`src/rtl/edge_sched_pkg.sv`:
```
// Shared types and round-robin helper for the edge-triggered request scheduler.
package edge_sched_pkg;

    localparam int unsigned MAX_N   = 16;
    localparam int unsigned MAX_IDW = 4;

    typedef enum logic [0:0] {
        ST_IDLE  = 1'b0,
        ST_GRANT = 1'b1
    } state_e;

    // First set bit of pend at or after ptr, wrapping at n-1 -> 0; returns 0 when pend is empty.
    function automatic logic [MAX_IDW-1:0] rr_pick(
        input logic [MAX_N-1:0]   pend,
        input logic [MAX_IDW-1:0] ptr,
        input int unsigned        n
    );
        logic [MAX_IDW-1:0] win;
        logic               found;
        int unsigned        idx;
        win   = '0;
        found = 1'b0;
        for (int unsigned k = 0; k < MAX_N; k++) begin
            idx = 32'(ptr) + k;
            if (idx >= n) begin
                idx = idx - n;
            end
            if (k < n && !found && pend[MAX_IDW'(idx)]) begin
                win   = MAX_IDW'(idx);
                found = 1'b1;
            end
        end
        return win;
    endfunction

endpackage

```
`src/rtl/level_edge_detect.sv`:
```
// One-bit rising-edge detector; prev always tracks the level, including during reset,
// so a level already high when reset releases never produces an edge.
module level_edge_detect (
    input  logic clk,
    input  logic level_i,
    output logic rise_c_o
);

    logic prev_q;

    always_ff @(posedge clk) begin
        prev_q <= level_i;
    end

    assign rise_c_o = level_i & ~prev_q;

endmodule

```
`src/rtl/edge_req_scheduler.sv`:
```
// Turns N level inputs into one-shot pending requests and grants them round-robin
// over a single valid/ready channel, flagging edges that land on an already-pending channel.
module edge_req_scheduler
    import edge_sched_pkg::*;
#(
    parameter int unsigned N   = 4,
    localparam int unsigned IDW = $clog2(N)
) (
    input  logic           clk,
    input  logic           reset,
    input  logic [N-1:0]   level_in,
    input  logic           grant_ready,
    input  logic           ovf_clear,
    output logic           grant_valid,
    output logic [IDW-1:0] grant_id,
    output logic [N-1:0]   pending,
    output logic [N-1:0]   overflow
);

    logic [N-1:0]   edge_c;
    logic [N-1:0]   clr_mask_c;
    logic [N-1:0]   cand_c;
    logic           hs_c;

    state_e         state_q,    state_d;
    logic           gvalid_q,   gvalid_d;
    logic [IDW-1:0] gid_q,      gid_d;
    logic [IDW-1:0] ptr_q,      ptr_d;
    logic [N-1:0]   pending_q,  pending_d;
    logic [N-1:0]   overflow_q, overflow_d;

    for (genvar i = 0; i < N; i++) begin : g_edge
        level_edge_detect u_edge (
            .clk      (clk),
            .level_i  (level_in[i]),
            .rise_c_o (edge_c[i])
        );
    end

    // Handshake clears the granted bit; a fresh edge on the same channel re-sets it.
    always_comb begin
        hs_c       = gvalid_q & grant_ready;
        clr_mask_c = hs_c ? (N'(1) << gid_q) : '0;
        pending_d  = (pending_q & ~clr_mask_c) | edge_c;
        overflow_d = (ovf_clear ? '0 : overflow_q) | (edge_c & pending_q & ~clr_mask_c);
        cand_c     = (pending_q | edge_c) & ~clr_mask_c;
    end

    always_comb begin
        state_d  = state_q;
        gvalid_d = gvalid_q;
        gid_d    = gid_q;
        ptr_d    = ptr_q;
        case (state_q)
            ST_IDLE: begin
                gvalid_d = 1'b0;
                if (|pending_q) begin
                    gid_d    = IDW'(rr_pick(MAX_N'(pending_q), MAX_IDW'(ptr_q), N));
                    gvalid_d = 1'b1;
                    state_d  = ST_GRANT;
                end
            end
            ST_GRANT: begin
                // Winner is excluded from back-to-back reselection even if it re-edged this cycle.
                if (grant_ready) begin
                    ptr_d = (32'(gid_q) == N - 1) ? '0 : gid_q + IDW'(1);
                    if (|cand_c) begin
                        gid_d = IDW'(rr_pick(MAX_N'(cand_c), MAX_IDW'(ptr_d), N));
                    end else begin
                        gvalid_d = 1'b0;
                        state_d  = ST_IDLE;
                    end
                end
            end
            default: begin
                gvalid_d = 1'b0;
                state_d  = ST_IDLE;
            end
        endcase
    end

    always_ff @(posedge clk) begin
        if (reset) begin
            state_q    <= ST_IDLE;
            gvalid_q   <= 1'b0;
            gid_q      <= '0;
            ptr_q      <= '0;
            pending_q  <= '0;
            overflow_q <= '0;
        end else begin
            state_q    <= state_d;
            gvalid_q   <= gvalid_d;
            gid_q      <= gid_d;
            ptr_q      <= ptr_d;
            pending_q  <= pending_d;
            overflow_q <= overflow_d;
        end
    end

    assign grant_valid = gvalid_q;
    assign grant_id    = gid_q;
    assign pending     = pending_q;
    assign overflow    = overflow_q;

endmodule

```
`config.mk`:
```
export PLATFORM = asap7
export DESIGN_NAME = edge_req_scheduler
export DESIGN_NICKNAME = d
export VERILOG_FILES = /design/src/rtl/edge_sched_pkg.sv /design/src/rtl/level_edge_detect.sv /design/src/rtl/edge_req_scheduler.sv
export SDC_FILE = /design/constraint.sdc
export NUM_CORES = 1
export LEC_CHECK = 0
export BUFFER_PORTS_ARGS = -buffer_cell BUFx2_ASAP7_75t_R
export CAP_MARGIN = 20
export CORE_MARGIN = 1
export CORE_UTILIZATION = 57
export CORNER = TC
export CTS_CLUSTER_DIAMETER = 50
export DETAILED_ROUTE_END_ITERATION = 10
export PLACE_DENSITY = 0.83
export SYNTH_ARGS = -nofsm -noshare
export SYNTH_HDL_FRONTEND = slang
export SYNTH_SLANG_ARGS = --single-unit
```
`constraint.sdc`:
```
# times in ps, capacitances in fF
create_clock -name clk -period 350 [get_ports clk]
set_input_delay 35 -clock clk [delete_from_list [all_inputs] [get_ports clk]]
set_output_delay 35 -clock clk [all_outputs]
set_load 5 [all_outputs]
```
# Word level (Yosys, flattened, before mapping)
# Index checks and enable logic that the tools add are counted.
# word_totals
reg_bits	18
input_bits	8
elab_cells	169
# classes
add_sub_neg	15
n_lt_le_gt_ge	16
eq_ne	5
shift	1
mux	87
bitwise	18
reduce_logical	17
# op_table
op	n
$mux W4	30
$lt A4 B5 Y1 const B	8
$mux W1	34
$bmux W1 S4	8
$mux W2	12
$sub A3 B3 Y4 const B	6
$ge A3 B3 Y1 const B	6
$and A4 B4 Y4	4
$add A2 B2 Y3 const B	4
$or A4 B4 Y4	3
$reduce_or A4 Y1	2
$sub A2 B3 Y4 const B	2
$add A2 B1 Y3 const B	2
$ge A2 B3 Y1 const B	2
$logic_and A1 B1 Y1	6
$logic_not A1 Y1	6
$ne A2 B2 Y1 const B	3
$and A1 B1 Y1	5
$not A1 Y1	5
$not A4 Y4	1
$pmux W1 S2	2
$pmux W2 S2	1
$reduce_and A2 Y1	2
$shl A1 B2 Y4 const A	1
other kinds (4)	4

# Longest topological paths before layout
# Gate-level depths: netlist of run 1.
# logic_depth
depth_word	32
mapped_depth	7
ltp_nobuf	6

# Modules after synthesis
# Synthesis of run 1 repeated with hierarchy kept, for this count alone.
# unflattened
hier_cells	152
area_unflattened_um2	18.400
# modules_own_cells
mod	n_inst	cells_per_inst	area_per_inst_um2	seq_area_each_um2
edge_req_scheduler	1	144	16.650	4.082
level_edge_detect	4	2	0.437	0.292

# Least setup slack after synthesis of run 1
# Ideal clock, no wire load.
# synth_path
kind	reg-to-reg
start	register gid_q[0], in the netlist grant_id[0]
end	register gid_q[0], in the netlist grant_id[0]
arrival_time_ps	238.3
required_ps	329.9
slack_ps	91.5
stages_incl_launch_ff	8
path_buffers	1
synth_period_minus_slack_ps	258.5
cell_sequence	DFFHQNx1 BUFx6f AND2x2 AO32x1 OA22x2 OR3x1 AOI211x1 OA211x2
# synth_via
elab_chain_len	31
word_cells_on_any_way	70
# synth_rtl
element	line_no	text
start: declaration	edge_req_scheduler.sv:27	logic [IDW-1:0] gid_q, gid_d;
start signal: assignment	edge_req_scheduler.sv:93	gid_q <= gid_d;
$add A2 B1 Y2 or $eq A2 B2 Y1 (tied branches)	edge_req_scheduler.sv:66	ptr_d = (32'(gid_q) == N - 1) ? '0 : gid_q + IDW'(1);
$mux W2	edge_req_scheduler.sv:66	
$sub A2 B3 Y4 or $ge A2 B3 Y1 (tied branches)	edge_sched_pkg.sv:26, edge_sched_pkg.sv:25	
$mux W4	edge_sched_pkg.sv:25	if (idx >= n) begin
$mux W4	edge_req_scheduler.sv:67	if (|cand_c) begin
$mux W4	edge_req_scheduler.sv:65	if (grant_ready) begin
$mux W4	edge_req_scheduler.sv:54	case (state_q)
$bmux W1 S4	edge_sched_pkg.sv:28	if (k < n && !found && pend[MAX_IDW'(idx)]) begin
[15 not listed]	--	
$mux W1	edge_req_scheduler.sv:65	
$mux W1	edge_req_scheduler.sv:54	
$logic_not A1 Y1	edge_sched_pkg.sv:28	
$logic_and A1 B1 Y1	edge_sched_pkg.sv:28	
$mux W2	edge_sched_pkg.sv:28	
$mux W2	edge_req_scheduler.sv:67	
$mux W2	edge_req_scheduler.sv:65	
$pmux W2 S2	edge_req_scheduler.sv:54	
# Several ways; a longest one is shown, not always the timed one. The select of a mux whose other input is x is not followed.
# A chain may end at the register's enable or synchronous reset.

# Worst setup path in the final report of run 1
# layout_path
start	register gid_q[0], in the netlist grant_id[0]
end	register gvalid_q, in the netlist grant_valid
# layout_via
elab_chain_len	7
# layout_rtl
element	line_no	text
$shl A1 B2 Y4	edge_req_scheduler.sv:43	clr_mask_c = hs_c ? (N'(1) << gid_q) : '0;
$mux W4	edge_req_scheduler.sv:43	
$not A4 Y4	edge_req_scheduler.sv:46	cand_c = (pending_q | edge_c) & ~clr_mask_c;
$and A4 B4 Y4	edge_req_scheduler.sv:46	
$reduce_or A4 Y1	edge_req_scheduler.sv:67	
$ne A2 B2 Y1 (no line)	--	
$reduce_and A2 Y1 (no line)	--	
end signal: assignment	edge_req_scheduler.sv:92	gvalid_q <= gvalid_d;
end: declaration	edge_req_scheduler.sv:26	logic gvalid_q, gvalid_d;
# Every way passes these cells.

==> results of run 1 <==
[area by class of cell]
class	count	area (µm²)
clock buffers	4	0.335
multi-input cells	96	10.6
flip-flops and latches	18	5.25
inverters	15	0.787
repair buffers	23	1.69
well taps	40	1.17
fillers	175	9.67
[worst max-delay path, cell delays in order (launching register included)]
cell and delay (ps):
DFFHQNx1 98, INVx3 31, AO32x1 42, OR2x2 28, OA211x2 34, AO21x1 26, AOI211x1 16
[metal layers]
metal / share of wire (%) / vias to the layer above / GRT usage (%) / wire length, µm
M2: 33 / 735 / 15.0 / 113
M4: 7.2 / 17 / 1.80 / 25
M7: 0 / - / 0 / 0
M3: 56 / 74 / 18.3 / 193
M5: 3.8 / 0 / 2.57 / 13
M1: - / 533 / - / -
M6: 0 / 0 / 0 / 0
[cell families after synthesis]
kind of cell	count (synthesis)	share of synthesized area [%]
AOI/OAI and AO/OA	53	35.6
and+or+nand+nor	42	24.3
buffers and inverters	22	8.98
DFF	18	30.2
xor gates and xnor gates	1	0.924
[metrics by stage]
step	area (µm²)	std cells
finish	19.8	196
global route	19.8	196
CTS	19.8	196
detailed placement	19.2	188
global placement	19.2	188
floorplan	17.4	136
[report_power, final]
group	leakage, nW	switching [mW]	internal, mW
Combinational	11.8	0.0359	0.0362
Sequential	4.06	0.0110	0.0670
Clock	0.341	0.0196	0.0141
[synth_stat cells, drive strengths merged]
library cell  instances
AOI211                3
INV                  15
NAND2                 7
NOR2                  2
AND4                  3
AO21                 13
OR2                   5
OAI22                 4
AOI21                 7
OA21                  8
OA22                  1
OR5                   1
OR3                   2
AOI221                1
OA211                 8
XOR2                  1
AO221                 1
DFFHQN               18
AO32                  4
AND3                  9
AOI22                 1
OAI21                 1
BUF                   7
AO22                  1
NAND3                 1
AND2                 10
OR4                   2
[layout by cell type, fill, tap and decap left out, types with 4 or more instances in the layout]
| cell | netlist | layout |
|---|---|---|
| AOI21x1 | 7 | 7 |
| AO21x1 | 12 | 12 |
| BUFx2 | 1 | 25 |
| AO32x1 | 4 | 4 |
| OA211x2 | 8 | 8 |
| AND2x2 | 10 | 10 |
| AND3x1 | 8 | 8 |
| OAI22x1 | 4 | 4 |
| DFFHQNx1 | 18 | 18 |
| NAND2x2 | 4 | 4 |
| INVx1 | 10 | 10 |
| OA21x2 | 8 | 8 |
| OR2x2 | 5 | 5 |
[path summary, 6_finish.rpt]
check / endpoint / slack, ps / depth (start not counted)
max reg2reg: grant_valid / 58 / 6
min: g_edge[0].u_edge.prev_q / 6 / 2
min reg2reg: overflow[3] / 68 / 2
max: grant_valid / 58 / 6
[sequential cells by signal, summed over array words and instances, names as in the netlist]
signal	count
pending	4
g_edge.u_edge.prev_q	4
ptr_q	2
grant_id	2
state_q	1
overflow	4
grant_valid	1
==> qor.csv, run 1 <==
stage,metric,value,unit
floorplan,pin_count,19,
timing,fin_crit,292,ps
power,p_leak,16.2,nW
cts,cts_inserted_buffers,3,
power,powerDensity,9290,nW/µm²
cts,cts_htree_levels,1,
cts,ctsResizeCount,0,
floorplan,core,29.5,µm²
critical_path,path_max_fanout,12,
timing,fin_crit_sh,83.4,%
cells_and_area,final_util,67.2,%
min_path,hp-start,level_in[0],
timing,rsz0062_at_grt,false,
placement,port_buffers,18,
floorplan,die-area,56.5,µm²
cts,path_clk_slew,32,ps
global_route,grt_usage,7.84,%
routing,dr.pass1.iters,4,
cells_and_area,nets,165,
cts,cts_tree,built,
synthesis,synth_top_area_share,30.2,%
power,finalPower,0.184,mW
critical_path,r2r_start,grant_id[0],
placement,dpl.hpwl,266,µm
synthesis,ys_seq_area_share,30.2,%
floorplan,start_util,59.0,%
critical_path,cp-start-kind,register,
timing,finalHoldViolCount,0,
global_route,grt_pass1_wl,580,µm
cts,clock-root-buffer,BUFx2,
critical_path,crit_path_end_kind,register,
timing,setup_ws,58.2,ps
synthesis,synth_area_leaders,"DFFHQNx1, AO21x1, OA211x2",
cells_and_area,antenna_cells,0,
timing,maxSlewViolCount,0,
routing,viasPerCell,6.93,
critical_path,critPathKind,register to register,
run,drv_cap,0,
cts,clock-sinks,18,
status,outcome,"complete, no violations",
cts,cts_setup_buffers,0,
routing,vias,1359,
routing,ant_nets,0,
critical_path,cp-startpoint,grant_id[0],
cts,cts_hold_buf,4,
placement,routabilityCongestion,0.496,
synthesis,syn_inst,136,
global_route,grt_max_degree,13,
min_path,min_path_type,input pin to register,
cts,clk_latency,46,ps
power,peakVddDrop,4.66,mV
cells_and_area,area_delta_synth_final,13.9,%
synthesis,yosys.area.top_type,DFFHQNx1,
critical_path,worstPathRequired,382,ps
global_route,grt_pass1_vias,1300,
timing,fin_hold_ws,5.66,ps
routing,drc,0,
cts,cts_max_path_buffers,2,
synthesis,ys_ff_latch,18,
routing,wl,345,µm
placement,dp_slack,63.1,ps
timing,fmax,3.43,GHz
synthesis,yosys_warnings,1,
synthesis,syn_avg_cell_area,0.128,µm²
routing,drt_iter0_markers,47,
timing,tightest_slew,105,ps
timing,clock_skew,4.11,ps
timing,setup_viol,0,
synthesis,synth_nets,144,
floorplan,core.rowCount,20,
cells_and_area,drive_above_1_share,46.2,%
timing,final.setup.tns,0,ps
floorplan,die_x,7.52,µm
critical_path,cp.arrival,323,ps
floorplan,die_h,7.52,µm
timing,maxSlewHeadroom,67.3,%
synthesis,synthesis.area,17.4,µm²
global_route,grt_overflow,0,
routing,avgRoutedWirePerCell,1.76,µm
synthesis,synth_cell_type_count,37,
No activity file was read; power rests on OpenSTA's default activity.
==> run 2, diff against run 1 <==
CORE_UTILIZATION = 51   (was 57)
PLACE_DENSITY = 0.78   (was 0.83)
clock period = 250 ps   (was 350 ps; I/O delays follow)
==> run 2 against run 1 <==
Net effect:
- the run now ends with negative setup slack unresolved
- critical path depth unchanged
- wire length increased by 1.7%
- first-iteration DRC count decreased by 36%
- non-clock buffer count increased by 21
- critical path type unchanged
- largest cell class unchanged
- final area increased by 9.9%
- worst setup slack got worse by 69 ps
- sequential share of layout area decreased by 2.3 points
- count of clock-buffer cells in the layout decreased by 1
- register-to-register slack got worse by 69 ps
==> qor.csv, run 2 (synthesis results as in run 1) <==
stage,metric,value,unit,change
critical_path,critPathKind,register to register,,
critical_path,crit_path_end_kind,register,,
cells_and_area,fin_cells,218,,+11%
routing,drt_iter0_markers,30,,-36%
cells_and_area,final_util,66.4,%,-0.78 points
cells_and_area,final_cell_mix,"BUFx2, DFFHQNx1, BUFx3",,
placement,port_buffers,18,,unchanged
timing,maxSlewViolCount,0,,unchanged
cts,cts_inserted_buffers,3,,unchanged
run,drv_cap,0,,unchanged
power,p_seq_share,38.6,%,-3.9 points
min_path,min_path_type,input pin to register,,
power,swShare,35.6,%,-0.54 points
power,pwr-share-clk,14.4,%,-3.9 points
timing,setup_ws,-11.1,ps,-69.2 ps
routing,viasPerCell,6.51,,-6.1%
cts,clock-root-buffer,BUFx2,,
critical_path,path_max_fanout,5,,-7
floorplan,die_x,7.84,µm,+4.2%
routing,dr.pass1.iters,4,,unchanged
power,intPower,0.172,mW,+47%
floorplan,start_util,53.0,%,-6.0 points
floorplan,core,32.8,µm²,+11%
floorplan,core.rowCount,21,,+5.0%
floorplan,pin_count,19,,unchanged
power,combPwrFrac,47.0,%,+7.8 points
cts,cts_tree,built,,
timing,finalHoldViolCount,0,,unchanged
status,outcome,finished with violations,,
placement,placed_area,20.8,µm²,+8.8%
routing,wl,351,µm,+1.7%
timing,setup_viol,4,,+4
floorplan,die-area,61.4,µm²,+8.6%
routing,drc,0,,unchanged
cts,cts_max_path_buffers,2,,unchanged
power,p_leak,19.2,nW,+19%
placement,routabilityCongestion,0.504,,+1.7%
power,p_sw,0.0952,mW,+43%
timing,final.setup.tns,-33.4,ps,-33.4 ps
cells_and_area,area_delta_synth_final,25.3,%,
cts,cts_htree_levels,1,,unchanged
timing,fin_hold_ws,3.10,ps,-2.56 ps
cts,path_clk_slew,31,ps,-2 ps
timing,fmax,3.83,GHz,+12%
global_route,grt_usage,7.92,%,+0.076 points
critical_path,worstPathRequired,281,ps,-100 ps
status,violations,negative setup slack,,
global_route,grt_pass1_wl,624,µm,+7.6%
timing,fin_crit_sh,104,%,+21 points
global_route,grt_pass1_vias,1450,,+12%
placement,dpl.hpwl,279,µm,+4.6%
routing,ant_nets,0,,unchanged
power,powerDensity,12300,nW/µm²,+32%
cells_and_area,nets,186,,+13%
cts,clock-sinks,18,,unchanged
critical_path,r2r_slack,-11,ps,-69 ps
critical_path,cp.arrival,292,ps,-31 ps
timing,maxSlewHeadroom,80.2,%,+13 points
placement,dp_slack,-10.6,ps,-73.7 ps
global_route,grt_overflow,0,,unchanged
timing,fin_crit,261,ps,-30.8 ps
critical_path,cp-start-kind,register,,
floorplan,die_h,7.84,µm,+4.2%
cells_and_area,drive_above_1_share,52.8,%,+6.7 points
power,finalPower,0.267,mW,+45%
timing,tightest_slew,63.4,ps,-41.2 ps
timing,rsz0062_at_grt,true,,
placement,placed_cells,206,,+9.6%
cells_and_area,antenna_cells,0,,unchanged
cells_and_area,design_area,21.8,µm²,+9.9%
routing,vias,1420,,+4.5%
routing,avgRoutedWirePerCell,1.61,µm,-8.5%
power,peakVddDrop,7.90,mV,+70%
global_route,grt_max_degree,13,,unchanged
timing,clock_skew,3.27,ps,-0.846 ps
cts,clk_latency,45,ps,about the same
cells_and_area,mostFrequentLayoutCell,BUFx2,,
run 2: final timing paths:
| check | start | to | cells after the start |
|---|---|---|---|
| hold reg to reg | overflow[3] | overflow[3] | 2 |
| setup reg to reg | grant_id[0] | grant_valid | 6 |
| setup / recovery | grant_id[0] | grant_valid | 6 |
| hold / removal | reset | state_q | 2 |
run 2: layer usage:
metal  up-vias  global-route usage, %  routed length (µm)
M1         574                      -                   -
M2         765                   16.4                 122
M3          67                   17.5                 190
M4          14                   2.36                  27
M5           0                   2.02                  10
M6           0                      0                   0
M7           -                      0                   0
run 2: layout make-up:
type / count / area, µm²
well taps: 42 / 1.22
clock buffers: 3 / 0.219
repair buffers: 44 / 3.65
inverters: 15 / 0.787
flip-flops and latches: 18 / 5.26
fillers: 177 / 11.0
multi-input cells: 96 / 10.6
run 2: what timing repair did:
item,CTS,global route
setup buffers,0,1
endpoints found under the hold margin,4,0
pin swaps,3,2
gates resized for setup,1,0
endpoints found under the setup margin,4,4
hold buffers,8,0
run 2: power groups by stage:
stage	sequential (mW)	clock, mW	combinational (mW)
2_1_floorplan	0.103	0	0.0987
3_3_place_gp	0.106	0	0.120
5_1_grt	0.104	0.0411	0.131
6_report	0.103	0.0385	0.126
4_1_cts	0.103	0.0389	0.124
3_5_place_dp	0.106	0	0.121
run 2: worst max-delay path, stage by stage (launching register included):
cell      delay [ps]
DFFHQNx2          78
AND2x2            29
AO32x1            36
OR2x2             27
OA211x2           35
AO21x1            26
AOI211x1          16
==> run 3, diff against run 2 <==
RECOVER_POWER = 100   (was default)
==> run 3 against run 2 <==
Net effect:
- the run still ends with negative setup slack unresolved
- global-route usage is the same
- clock power is essentially flat
- non-clock buffer count is the same
- critical endpoint unchanged
- final area shrank 0.13%
- via count grew 0.42%
- power shrank 0.11%
==> qor.csv, run 3 (synthesis results as in run 1) <==
stage,metric,value,unit,change
cts,cts_inserted_buffers,3,,unchanged
power,peakVddDrop,7.88,mV,-0.33%
power,pwr-share-clk,14.4,%,about the same
global_route,grt_overflow,0,,unchanged
global_route,grt_pass1_wl,624,µm,unchanged
critical_path,crit_path_end_kind,register,,
timing,maxSlewHeadroom,80.4,%,+0.26 points
critical_path,r2r_start,grant_id[0],,
floorplan,pin_count,19,,unchanged
timing,setup_viol,4,,unchanged
cells_and_area,fin_cells,218,,unchanged
critical_path,worstPathRequired,281,ps,about the same
power,p_leak,19.1,nW,-0.51%
placement,port_buffers,18,,unchanged
power,p_sw,0.0952,mW,about the same
timing,fmax,3.83,GHz,about the same
timing,maxSlewViolCount,0,,unchanged
critical_path,critPathKind,register to register,,
routing,avgRoutedWirePerCell,1.61,µm,unchanged
power,p_seq_share,38.6,%,about the same
timing,fin_hold_ws,3.26,ps,+0.158 ps
cells_and_area,mostFrequentLayoutCell,BUFx2,,
placement,routabilityCongestion,0.504,,unchanged
power,combPwrFrac,46.9,%,about the same
cells_and_area,area_delta_synth_final,25.1,%,
critical_path,rr_worst_depth,6,,unchanged
cells_and_area,final_cell_mix,"BUFx2, DFFHQNx1, BUFx3",,
cts,path_clk_slew,31,ps,about the same
timing,rsz0062_at_grt,true,,
power,finalPower,0.267,mW,-0.11%
routing,viasPerCell,6.54,,+0.42%
routing,drc,0,,unchanged
cts,clk_latency,45,ps,about the same
placement,dp_slack,-10.6,ps,unchanged
timing,tightest_slew,62.6,ps,-0.845 ps
routing,ant_nets,0,,unchanged
cells_and_area,antenna_cells,0,,unchanged
floorplan,core.rowCount,21,,unchanged
placement,placed_cells,206,,unchanged
cells_and_area,final_util,66.3,%,-0.089 points
placement,placed_area,20.8,µm²,unchanged
critical_path,cp.arrival,293,ps,about the same
routing,wl,351,µm,unchanged
run,drv_cap,0,,unchanged
cts,cts_htree_levels,1,,unchanged
routing,dr.pass1.iters,4,,unchanged
routing,vias,1426,,+0.42%
timing,final.setup.tns,-33.4,ps,+0.00460 ps
critical_path,r2r_slack,-11,ps,about the same
cells_and_area,design_area,21.7,µm²,-0.13%
cts,cts_tree,built,,
critical_path,rr_endpoint,grant_valid,,
timing,fin_crit,261,ps,+0.0668 ps
placement,dpl.hpwl,279,µm,unchanged
global_route,grt_max_degree,13,,unchanged
status,violations,negative setup slack,,
cts,clock-root-buffer,BUFx2,,
critical_path,cp-start-kind,register,,
cts,clock-sinks,18,,unchanged
routing,drt_iter0_markers,30,,unchanged
min_path,min_path_type,input pin to register,,
floorplan,die_h,7.84,µm,unchanged
critical_path,setup.worst_path.end,grant_valid,,
critical_path,cp-startpoint,grant_id[0],,
cts,cts_max_path_buffers,2,,unchanged
floorplan,die_x,7.84,µm,unchanged
global_route,grt_usage,7.92,%,unchanged
timing,fin_crit_sh,104,%,about the same
timing,finalHoldViolCount,0,,unchanged
floorplan,core,32.8,µm²,unchanged
floorplan,start_util,53.0,%,unchanged
status,outcome,finished with violations,,
cells_and_area,nets,186,,unchanged
critical_path,path_max_fanout,5,,unchanged
timing,clock_skew,3.27,ps,-0.000960 ps
global_route,grt_pass1_vias,1450,,unchanged
cells_and_area,drive_above_1_share,52.8,%,unchanged
power,intPower,0.172,mW,-0.16%
power,powerDensity,12300,nW/µm²,about the same
power,swShare,35.7,%,about the same
floorplan,die-area,61.4,µm²,unchanged
timing,setup_ws,-11.1,ps,-0.0668 ps
[run 3: how the worst min path moves through the flow]
stage,from,end,slack [ps],cells past startpoint
global route,reset,pending[0],4,2
CTS,reset,state_q,4,2
detailed placement,level_in[0],g_edge[0].u_edge.prev_q,34,1
floorplan,level_in[0],g_edge[0].u_edge.prev_q,14,0
finish,reset,state_q,3,2
global placement,level_in[0],g_edge[0].u_edge.prev_q,34,1
[run 3: cell type report]
type | count | area (µm²)
clock buffers | 3 | 0.219
inverters | 15 | 0.787
multi-input cells | 96 | 10.6
fillers | 177 | 11.0
well taps | 42 | 1.22
flip-flops and latches | 18 | 5.26
repair buffers | 44 | 3.62
[run 3: timing repair]
item,in CTS,in global routing
pin swaps,3,2
hold endpoints to repair,4,0
setup buffers,0,1
hold buffers,8,0
resized for setup,1,0
endpoints found under the setup margin,4,4
[run 3: power groups by stage]
stage / clock network [mW] / logic (mW) / registers (mW)
global placement: 0 / 0.120 / 0.106
CTS: 0.0389 / 0.124 / 0.103
global route: 0.0411 / 0.130 / 0.104
detailed placement: 0 / 0.121 / 0.106
floorplan: 0 / 0.0987 / 0.103
finish: 0.0385 / 0.125 / 0.103
[run 3: worst max-delay path: stages (launching register included)]
cell,delay (ps)
DFFHQNx2,78
AND2x2,29
AO32x1,36
OR2x2,27
OA211x2,35
AO21x1,26
AOI211x1,17
[run 3: per-layer routing]
metal,global-route usage [%],vias to the layer above,wire length (µm)
M1,-,574,-
M5,2.02,0,10
M4,2.36,16,27
M7,0,-,0
M6,0,0,0
M2,16.4,768,122
M3,17.5,68,190
